## src/rtl/i2c_target.sv

```systemverilog
// i2c_target: I2C responder for a single 7-bit bus address. Exposes an
// 8-bit-addressed register space to the fabric through reg_we / reg_re strobes.
// SCL and SDA are oversampled on clk; pad buffering lives above this block.
// Build option: define I2C_TARGET_AUTOINC_EN to advance reg_addr after every
// written byte and every loaded read byte (8'hFF wraps to 8'h00).
module i2c_target #(
    parameter logic [6:0] TARGET_ADDR = 7'h21
) (
    input  logic       clk,
    input  logic       reset_n,
    input  logic       scl_in,
    input  logic       sda_in,
    output logic       sda_oe,
    output logic [7:0] reg_addr,
    output logic [7:0] reg_wdata,
    output logic       reg_we,
    output logic       reg_re,
    input  logic [7:0] reg_rdata,
    output logic       busy
);

    typedef enum logic [3:0] {
        IDLE, ADDR, ADDR_ACK, REG, REG_ACK, WDATA, WDATA_ACK, RDATA, RDATA_ACK, IGNORE
    } state_t;

    state_t     state;
    logic [1:0] scl_sync;
    logic [1:0] sda_sync;
    logic       scl_hist;
    logic       sda_hist;
    logic [7:0] shift;
    logic [3:0] bit_cnt;
    logic       rw;
    logic       load_p1;

    logic scl;
    logic sda;
    logic scl_rise;
    logic scl_fall;
    logic start_det;
    logic stop_det;
    logic byte_done;
    logic addr_match;

    assign scl        = scl_sync[1];
    assign sda        = sda_sync[1];
    assign scl_rise   = scl & ~scl_hist;
    assign scl_fall   = ~scl & scl_hist;
    assign start_det  = scl & scl_hist & sda_hist & ~sda;
    assign stop_det   = scl & scl_hist & ~sda_hist & sda;
    assign byte_done  = scl_fall && (bit_cnt == 4'd8);
    // General call (7'h00) is never acknowledged, even if TARGET_ADDR is zero.
    assign addr_match = (shift[7:1] == TARGET_ADDR) && (shift[7:1] != 7'h00);

    // Two-flop synchronizers plus one history flop per line; an idle bus reads high.
    always_ff @(posedge clk or negedge reset_n) begin
        if (!reset_n) begin
            scl_sync <= 2'b11;
            sda_sync <= 2'b11;
            scl_hist <= 1'b1;
            sda_hist <= 1'b1;
        end else begin
            scl_sync <= {scl_sync[0], scl_in};
            sda_sync <= {sda_sync[0], sda_in};
            scl_hist <= scl_sync[1];
            sda_hist <= sda_sync[1];
        end
    end

    // Protocol FSM: bit shifting, ACK and read-data drive on SDA, register strobes.
    always_ff @(posedge clk or negedge reset_n) begin
        if (!reset_n) begin
            state     <= IDLE;
            sda_oe    <= 1'b0;
            reg_addr  <= 8'h00;
            reg_wdata <= 8'h00;
            reg_we    <= 1'b0;
            reg_re    <= 1'b0;
            busy      <= 1'b0;
            shift     <= 8'h00;
            bit_cnt   <= 4'd0;
            rw        <= 1'b0;
            load_p1   <= 1'b0;
        end else begin
            reg_we  <= 1'b0;
            reg_re  <= 1'b0;
            load_p1 <= reg_re;
            // Read data is captured one cycle after the request cycle.
            if (load_p1) begin
                shift <= reg_rdata;
            end
`ifdef I2C_TARGET_AUTOINC_EN
            if (reg_we || load_p1) begin
                reg_addr <= reg_addr + 8'd1;
            end
`endif
            if (stop_det) begin
                state   <= IDLE;
                sda_oe  <= 1'b0;
                busy    <= 1'b0;
                bit_cnt <= 4'd0;
            end else if (start_det) begin
                state   <= ADDR;
                sda_oe  <= 1'b0;
                bit_cnt <= 4'd0;
            end else begin
                unique case (state)
                    ADDR, REG, WDATA: begin
                        if (scl_rise && (bit_cnt < 4'd8)) begin
                            shift   <= {shift[6:0], sda};
                            bit_cnt <= bit_cnt + 4'd1;
                        end else if (byte_done) begin
                            bit_cnt <= 4'd0;
                            if (state == ADDR) begin
                                if (addr_match) begin
                                    state  <= ADDR_ACK;
                                    sda_oe <= 1'b1;
                                    busy   <= 1'b1;
                                    rw     <= shift[0];
                                end else begin
                                    state <= IGNORE;
                                    busy  <= 1'b0;
                                end
                            end else if (state == REG) begin
                                reg_addr <= shift;
                                sda_oe   <= 1'b1;
                                state    <= REG_ACK;
                            end else begin
                                reg_wdata <= shift;
                                reg_we    <= 1'b1;
                                sda_oe    <= 1'b1;
                                state     <= WDATA_ACK;
                            end
                        end
                    end
                    ADDR_ACK: begin
                        if (scl_rise && rw) begin
                            reg_re <= 1'b1;
                        end else if (scl_fall) begin
                            if (rw) begin
                                sda_oe  <= ~shift[7];
                                shift   <= {shift[6:0], 1'b0};
                                bit_cnt <= 4'd1;
                                state   <= RDATA;
                            end else begin
                                sda_oe <= 1'b0;
                                state  <= REG;
                            end
                        end
                    end
                    REG_ACK, WDATA_ACK: begin
                        if (scl_fall) begin
                            sda_oe <= 1'b0;
                            state  <= WDATA;
                        end
                    end
                    RDATA: begin
                        if (scl_fall) begin
                            if (bit_cnt == 4'd8) begin
                                sda_oe  <= 1'b0;
                                bit_cnt <= 4'd0;
                                state   <= RDATA_ACK;
                            end else begin
                                sda_oe  <= ~shift[7];
                                shift   <= {shift[6:0], 1'b0};
                                bit_cnt <= bit_cnt + 4'd1;
                            end
                        end
                    end
                    RDATA_ACK: begin
                        if (scl_rise) begin
                            if (sda) begin
                                state <= IGNORE;
                            end else begin
                                reg_re <= 1'b1;
                            end
                        end else if (scl_fall) begin
                            sda_oe  <= ~shift[7];
                            shift   <= {shift[6:0], 1'b0};
                            bit_cnt <= 4'd1;
                            state   <= RDATA;
                        end
                    end
                    IDLE, IGNORE: begin
                    end
                    default: state <= IDLE;
                endcase
            end
        end
    end

endmodule

```

## config.mk

```make
export PLATFORM = ihp-sg13g2
export DESIGN_NAME = i2c_target
export DESIGN_NICKNAME = d
export VERILOG_FILES = /design/src/rtl/i2c_target.sv
export SDC_FILE = /design/constraint.sdc
export NUM_CORES = 1
export LEC_CHECK = 0
export BUFFER_PORTS_ARGS = -buffer_cell sg13g2_buf_2
export CAP_MARGIN = 0
export CORE_ASPECT_RATIO = 0.8
export CORE_MARGIN = 18
export CORE_UTILIZATION = 50
export CTS_CLUSTER_SIZE = 8
export DETAILED_ROUTE_END_ITERATION = 8
export PLACE_DENSITY = 0.76
export SLEW_MARGIN = 40
export SYNTH_ARGS = -nofsm -noshare
export SYNTH_HDL_FRONTEND = slang
export SYNTH_SLANG_ARGS = --single-unit
export TNS_END_PERCENT = 10
```

## constraint.sdc

```tcl
create_clock -name clk -period 1.3 [get_ports clk]
set_input_delay 0.195 -clock clk [delete_from_list [all_inputs] [get_ports clk]]
set_output_delay 0.195 -clock clk [all_outputs]
set_load 0.005 [all_outputs]
```

### Word-level counts from Yosys, hierarchy flattened

Cells that the tools add are included.

* flip-flop bits (word level): 44
* input bits: 12
* output and inout port bits: 20
* word-level logic and storage cells: 159

* add/sub/neg operators: 1
* $lt $le $gt $ge: 1
* equality and inequality tests: 28
* multiplexer cells: 76
* bitwise gates (word level): 17
* reductions and logical operators: 21

Operators with widths (count)
* $mux 4: 25
* $mux 8: 11
* $ne 4x4->1 const B: 10
* $mux 1: 33
* $pmux 8 s4: 1
* $pmux 4 s6: 1
* $reduce_and 7->1: 3
* $ne 5x5->1 const B: 4
* $reduce_and 10->1: 2
* $eq 4x3->1 const B: 4
* $pmux 4 s4: 1
* $reduce_bool 7->1: 2
* $eq 4x4->1 const B: 3
* $not 1->1: 10
* $eq 4x2->1 const B: 2
* $reduce_and 8->1: 1
* $and 1x1->1: 7
* $eq 7x6->1 const B: 1
* $reduce_bool 2->1: 3
* $reduce_bool 6->1: 1
* $pmux 1 s5: 1
* $reduce_and 5->1: 1
* $add 4x1->4 const B: 1
* $eq 4x1->1 const B: 1
* 11 further kinds: 15

### Logic depth before layout (Yosys ltp)

Gate-level depths: netlist of run 1.

* word-level depth: 9
* mapped depth: 9
* mapped depth without buffers: 6

### Least setup slack after synthesis of run 1

Ideal clock, no wire load.

* path type: reg-to-reg
* from: register scl_sync[1]
* to: register state[0]
* library setup time: 0.122 ns
* data arrival time: 1.071 ns
* required time: 1.178 ns
* slack: 0.107 ns
* stages on the path, launching flop included: 8
* path buffers: 1
* period minus slack after synthesis: 1.193 ns
* path through: dfrbpq_1 nor2b_2 nand3_1 a21oi_1 nand3_1 buf_4 nand2_2 mux2_1

* word-level cells in the longest chain between the ends: 5
* elaborated cells on any way between the ends: 26
* classes of those cells: eq/ne (10); mux (4); bitwise (8); reduce/logical (4)

RTL lines
* from (decl): line 27 `logic [1:0] scl_sync;`
* from (signal assigned): line 63 `scl_sync <= {scl_sync[0], scl_in};`
* $and 1x1->1, or another cell as far along: line 49, 50
* $and 1x1->1, or another cell as far along (2 in a row): line 49 `assign start_det = scl & scl_hist & sda_hist & ~sda;`
* $ne 5x5->1 (no source line), or another cell as far along
* $reduce_and 10->1 (no source line) or $mux 4 (tied branches)
* to (signal assigned): line 73 `state <= IDLE;`
* to (signal assigned): line 98 `state <= IDLE;`
* to (signal assigned): line 103 `state <= ADDR;`
* to (decl): line 26 `state_t state;`

Parallel ways exist; a longest one is shown, timed or not.
A chain may end at the register's enable or synchronous reset.

### Worst setup path in the final report of run 1

* from: register scl_sync[1]
* to: register reg_wdata[4]

* word-level cells in the longest chain between the ends: 5
* elaborated cells on any way between the ends: 14
* classes of those cells: bitwise (11); reduce/logical (3)

RTL lines
* $and 1x1->1: line 49, 50
* $and 1x1->1 (on tied branches) (2 in a row): line 50, 49
* $not 1->1 (no source line)
* $reduce_and 7->1 (no source line) (*)
* to (signal assigned): line 129 `reg_wdata <= shift;`
* to (decl): line 15 `output logic [7:0] reg_wdata,`

Every way passes the cells marked *; elsewhere a longest branch is shown, timed or not.

==> results.toml, run 1 <==
[outcome]
status = "completed"

[pwr]
power_mw = 4.17
vdd_drop_max_mv = 10.2
power.density_cell_area_nw_per_um2 = 816
leakagePower_nw = 222

[floorplan]
die_x_um = 140
std_cell_rows = 21
io_pins = 32
start_util = 0.525
fp.dieH_um = 119
core-area_um2 = 8190
dieArea_um2 = 16600
nWellTaps = 0

[cells_and_area]
nets = 342
final_cell_count_no_fill = 332
area_growth_pct = 18.8
antenna_cells = 0
drive_gt1_frac = 0.256
fin_util = 0.623
final_area_um2 = 5110

[place]
dpl.hpwl_um = 6540
gp_congestion = 0.526
placed_cell_area_um2 = 4820
portBuffers = 31
numPlacedInstances = 315
place_ws_ns = 0.0119

[sta]
totalNegativeSetupSlack_ns = 0
fin_ws_ns = 0.0534
setup_violations = 0
clock.fmax_mhz = 802
rsz0062_at_grt = "yes"
period_share = 0.959
drv_slew = 0
hold_viol = 0
drv_fanout = 0
tightest_slew_ns = 0.336
layout_min_cycle_time_ns = 1.25
relSlewSlack = 0.866
whs_ns = 0.0779
finalClockSkew_ns = 0.00604

[detailed_routing]
ant_nets = 0
drtIter0Drc = 123
vias = 2136
firstDrtPassIters = 6
metal4_length_um = 454
drt-metal2-wl_um = 4060
dr_wl_metal3_um = 3860
drc = 0
avgRoutedWirePerCell_um = 25.4
route.final.wire_length_um = 8450
routed.top_layer = "Metal5"
vias_per_cell = 6.43

[logic_synthesis]
synthSimpleGateAreaFrac = 0.205
syn_area_um2 = 4300
synth-xor-area-share = 0.00338
synth_nets = 263
synth_warnings = 1
yosysSeqAreaShare = 0.502
muxShareOfSynthArea = 0.0929
syn_area_per_cell_um2 = 17.1
ys_ff_latch = 44
synth_compound_area_frac = 0.149
syn_inst = 251
synth_comb_area_leader = "simple AND/OR/NAND/NOR gates"
synth_cell_types = 30

[clocking]
cts.path.max_buffers = 2
numCtsBuffers = 9
cts.htree.levels = 3
cts_tree = "done"
cts.sinks = 44
clk_pin_slew_worst_paths_ns = 0.04
root_buffer = "buf_4"
insertion_delay_ns = 0.23

[global_routing]
grt_overflow_total = 0
grt_max_degree = 9
grt_util_all_layers = 0.0708
antenna_found_initial = 0
grt_pass1_wl_um = 13300
grt_pass1_vias = 2158

[worst_setup_path]
crit_path_max_incr_delay_ns = 0.20
ff2ff_path_depth = 6
regToRegStartpoint = "scl_sync[1]$_DFF_PN1_"
cp_cell_sequence = "nor2b_2 -> nand3_1 -> buf_1 -> nor4_1 -> buf_2 -> mux2_1"
worstPathRequired_ns = 1.41
cp.arrival_ns = 1.35
reg2reg_to = "reg_wdata[4]$_DFFE_PN0P_"
rrSetupSlack_ns = 0.05
critPathKind = "register to register"
crit_path_end_kind = "register"
slowest_stage = "dfrbpq_1"
crit_path_max_fanout = 4
startpoint_type = "register"

[min_path]
hold_depth = 2
hold_path.class = "primary input to register"
holdCritStartpoint = "sda_in"
min_to = "sda_sync[0]$_DFF_PN1_"

[flow_run]
max_cap_viol_count = 0
kinds of logic after synthesis:
| family | Yosys count |
|---|---|
| AOI/OAI and AO/OA | 63 |
| DFF | 44 |
| and+or+nand+nor | 96 |
| xor gates and xnor gates | 1 |
| muxes | 22 |
| buffers and inverters | 25 |
state kept, by name, summed over array words and instances, names as in the netlist, 2 cells and up:
name and cells:
sda_sync 2, scl_sync 2, reg_wdata 8, shift 8, bit_cnt 4, reg_addr 8
state 4
report_power, final:
group	switching (mW)	internal (mW)
Combinational	0.763	0.583
Clock	0.295	0.264
Sequential	0.157	2.11
Total	1.21	2.96
critical path: cells and delay by family (launching register included):
kind,cells,cell delay (ns)
simple gates,3,0.45
buf+inv,2,0.30
flops,1,0.20
mux,1,0.18
timing repair:
item                       CTS  global route
setup buffers                0             4
gates resized for setup      1            28
hold buffers                 0             0
setup endpoints to repair    1            31
pin swaps                    0             4
layout by cell type, fill, tap and decap left out, types with 3 or more instances in the layout:
master    netlist  final
nand3b_1        3      3
nor2b_2         3      3
nor3_1          7      5
o21ai_1        25     25
buf_2           6     40
mux2_1         22     22
buf_1           2     35
buf_4           3     12
nand2b_1        3      3
nor2_1         23     18
a21o_1          4      4
nand3_1        10     10
nand4_1         5      5
dfrbpq_2        0      7
dfrbpq_1       44     37
inv_1          13     17
a21oi_1        20     20
nand2_1        12      9
nor2_2          0      5
nand2_2         1      4
a22oi_1         6      6
nor2b_1        13     13
and2_1          5      3
a221oi_1        8      8
nor3_2          1      3
Yosys cell counts (all sizes together):
cell	number	share of area
nor4	4	0.010
nor2	23	0.039
or2	1	0.0021
nand4	5	0.013
xor2	1	0.0034
a22oi	6	0.015
a21o	4	0.012
o21ai	25	0.053
and2	5	0.011
nand2b	5	0.013
nor3	8	0.019
buf	12	0.032
nand3b	3	0.0089
a221oi	8	0.027
mux2	22	0.093
a21oi	20	0.042
or3	1	0.0034
and4	2	0.0068
inv	13	0.016
nor2b	16	0.036
nand2	13	0.023
dfrbpq	44	0.50
nand3	10	0.021
routing by layer:
layer   GRT usage  vias to the layer above
Metal5          0                        -
Metal3      0.121                       85
Metal4    0.00115                       14
Metal2      0.166                      945
Metal1          -                     1092
final cells by class:
type	count	area, um2
Fill cell	428	3080
Inverter	13	70.8
Clock inverter	4	21.8
Multi-Input combinational cell	182	2010
Clock buffer	9	131
Sequential cell	44	2170
Timing Repair Buffer	80	708
how the worst max path moves through the flow:
stage,start,to,slack [ns],cells after the start
after CTS,state[1]$_DFFE_PN0P_,shift[5]$_DFF_PN0_,0.009,8
after detailed placement,state[3]$_DFFE_PN0P_,sda_oe$_DFFE_PN0P_,0.01,7
after global routing,shift[5]$_DFF_PN0_,sda_oe$_DFFE_PN0P_,-0.03,7
after floorplan,scl_sync[1]$_DFF_PN1_,state[0]$_DFFE_PN0P_,0.11,7
final,scl_sync[1]$_DFF_PN1_,reg_wdata[4]$_DFFE_PN0P_,0.05,6
after global placement,state[2]$_DFFE_PN0P_,state[2]$_DFFE_PN0P_,0.001,8
Note: power is estimated with default switching activity, not from simulation.
==> inputs of run 2 (changes only) <==
--- a/config.mk
+++ b/config.mk
@@ -12,7 +12,8 @@
 export CORE_UTILIZATION = 50
 export CTS_CLUSTER_SIZE = 8
 export DETAILED_ROUTE_END_ITERATION = 8
-export PLACE_DENSITY = 0.76
+export PLACE_DENSITY = 0.79
+export RECOVER_POWER = 25
 export SLEW_MARGIN = 40
 export SYNTH_ARGS = -nofsm -noshare
 export SYNTH_HDL_FRONTEND = slang
==> constraint.sdc (replaced) <==
create_clock -name clk -period 1 [get_ports clk]
set_input_delay 0.15 -clock clk [delete_from_list [all_inputs] [get_ports clk]]
set_output_delay 0.15 -clock clk [all_outputs]
set_load 0.005 [all_outputs]
==> run 2 against run 1 <==
Net effect:
- the run now ends with setup timing unresolved
- sequential share of layout area shrank 5.8 points
- combinational power grew 90%
- utilization grew 9.7 points
- cell area grew 16%
- via count grew 20%
- first-iteration DRC count grew 54%
- global-route usage grew 1.7 points
- critical path depth grew 3
- power grew 49%
- clock-buffer cell count grew 3
- highest routed layer unchanged
==> results.toml, run 2 (synthesized netlist as in run 1, its figures left out) <==
[floorplan]
start_util = 0.525
die_x_um = 140
fp.dieH_um = 119
nWellTaps = 0
dieArea_um2 = 16600
core-area_um2 = 8190
std_cell_rows = 21
io_pins = 32

[cells_and_area]
area_growth_pct = 37.4
most-common-layout-cells = "buf_1 (93), buf_2 (51), dfrbpq_1 (38)"
nFillCells = 351
reg.largest.list = "reg_addr x8, reg_wdata x8, shift x8"
nets = 417
layout_commonest_cell = "buf_1"
drive_gt1_frac = 0.280
antenna_cells = 0

[detailed_routing]
drc = 0
vias = 2566
vias_per_cell = 6.26
avgRoutedWirePerCell_um = 25.9
drtIter0Drc = 189
firstDrtPassIters = 4
route.final.wire_length_um = 10600
ant_nets = 0

[sta]
layout_min_cycle_time_ns = 1.26
period_share = 1.26
clock.fmax_mhz = 793
finalClockSkew_ns = 0.00756
setup_violations = 37
whs_ns = 0.0211
hold_viol = 0
drv_slew = 0
tightest_slew_ns = 0.338
relSlewSlack = 0.865
fin_ws_ns = -0.261
rsz0062_at_grt = "yes"
drv_fanout = 0

[place]
portBuffers = 31
gp_congestion = 0.575
dpl.hpwl_um = 7470

[global_routing]
antenna_found_initial = 0
grt_use_metal4 = 0.00630
grt_pass1_vias = 2495
grt_pass1_wl_um = 16200
grt_overflow_total = 0
grt_max_degree = 9
grt.busiest_layer = "Metal2"
grt.metal2_usage = 0.213
grt_util_all_layers = 0.0879
gr-usage-metal3 = 0.142

[clocking]
root_buffer = "buf_4"
cts_tree = "done"
clk_pin_slew_worst_paths_ns = 0.05
numCtsBuffers = 9
cts.sinks = 44
cts.path.max_buffers = 2
cts.htree.levels = 3
insertion_delay_ns = 0.23

[outcome]
status = "complete, but fails checks"
violations = "setup timing"

[worst_setup_path]
startpoint_type = "register"
endpoint = "sda_oe$_DFFE_PN0P_"
reg2reg_to = "sda_oe$_DFFE_PN0P_"
crit_path_max_fanout = 7
regToRegStartpoint = "state[3]$_DFFE_PN0P_"
crit_path_end_kind = "register"
critPathKind = "register to register"
ff2ff_path_depth = 9
cp.arrival_ns = 1.38
worstPathRequired_ns = 1.12
rrSetupSlack_ns = -0.26
crit_path_start = "state[3]$_DFFE_PN0P_"

[pwr]
leakagePower_nw = 189
power_mw = 6.23
vdd_drop_max_mv = 11.3
power.density_cell_area_nw_per_um2 = 1060

[min_path]
hold_path.class = "primary input to register"

[flow_run]
max_cap_viol_count = 0
-- run 2: layer usage --
| layer | routed length [um] | part of all wire |
|---|---|---|
| Metal3 | 4560 | 0.43 |
| Metal4 | 939 | 0.089 |
| Metal2 | 5030 | 0.47 |
| Metal5 | 72 | 0.0068 |
-- run 2: worst min-delay path by stage --
stage	startpoint	to	slack, ns	depth (start not counted)
after floorplan	scl_sync[0]$_DFF_PN1_	scl_sync[1]$_DFF_PN1_	0.18	0
after global placement	sda_sync[0]$_DFF_PN1_	sda_sync[1]$_DFF_PN1_	0.18	0
after detailed placement	scl_sync[0]$_DFF_PN1_	scl_sync[1]$_DFF_PN1_	0.19	0
after CTS	sda_in	sda_sync[0]$_DFF_PN1_	0.01	2
after global routing	scl_in	scl_sync[0]$_DFF_PN1_	0.003	2
final	scl_in	scl_sync[0]$_DFF_PN1_	0.02	2
-- run 2: area by class of cell --
class	count	area [um2]	area share
Sequential cell	44	2170	0.367
Clock inverter	4	21.8	0.00369
Inverter	13	70.8	0.0120
Timing Repair Buffer	155	1420	0.241
Clock buffer	12	152	0.0258
Multi-Input combinational cell	182	2070	0.351
-- run 2: timing repair --
item                       CTS  global route
setup buffers                7             8
setup endpoints to repair   36            37
pin swaps                   12            12
hold endpoints to repair     0             1
resized for setup           17            34
hold buffers                 0             1
-- run 2: worst max-delay path, stage by stage (launching register included) --
cell and delay (ns):
dfrbpq_2 0.22, buf_8 0.09, nor2b_2 0.12, buf_1 0.11, nand2_1 0.08, buf_1 0.09, o21ai_1 0.05, o21ai_1 0.14
a21o_1 0.15, a21o_1 0.11
-- run 2: power breakdown --
group | internal, mW | switching [mW]
clock | 0.376 | 0.408
combinational | 1.19 | 1.37
sequential | 2.74 | 0.153
-- run 2: per-stage QoR --
| stage | area (um2) | worst slack [ns] | instances | TNS (ns) | util |
|---|---|---|---|---|---|
| final | 5900 | -0.261 | 410 | -6.79 | 0.721 |
| after global routing | 5900 | -0.329 | 410 | -8.22 | 0.721 |
| after CTS | 5660 | -0.193 | 401 | -5.22 | 0.691 |
| after detailed placement | 5360 | -0.231 | 378 | -6.11 | 0.654 |
| after global placement | 5360 | -0.229 | 378 | -5.19 | 0.654 |
| after floorplan | 4300 | -0.148 | 251 | -3.97 | - |
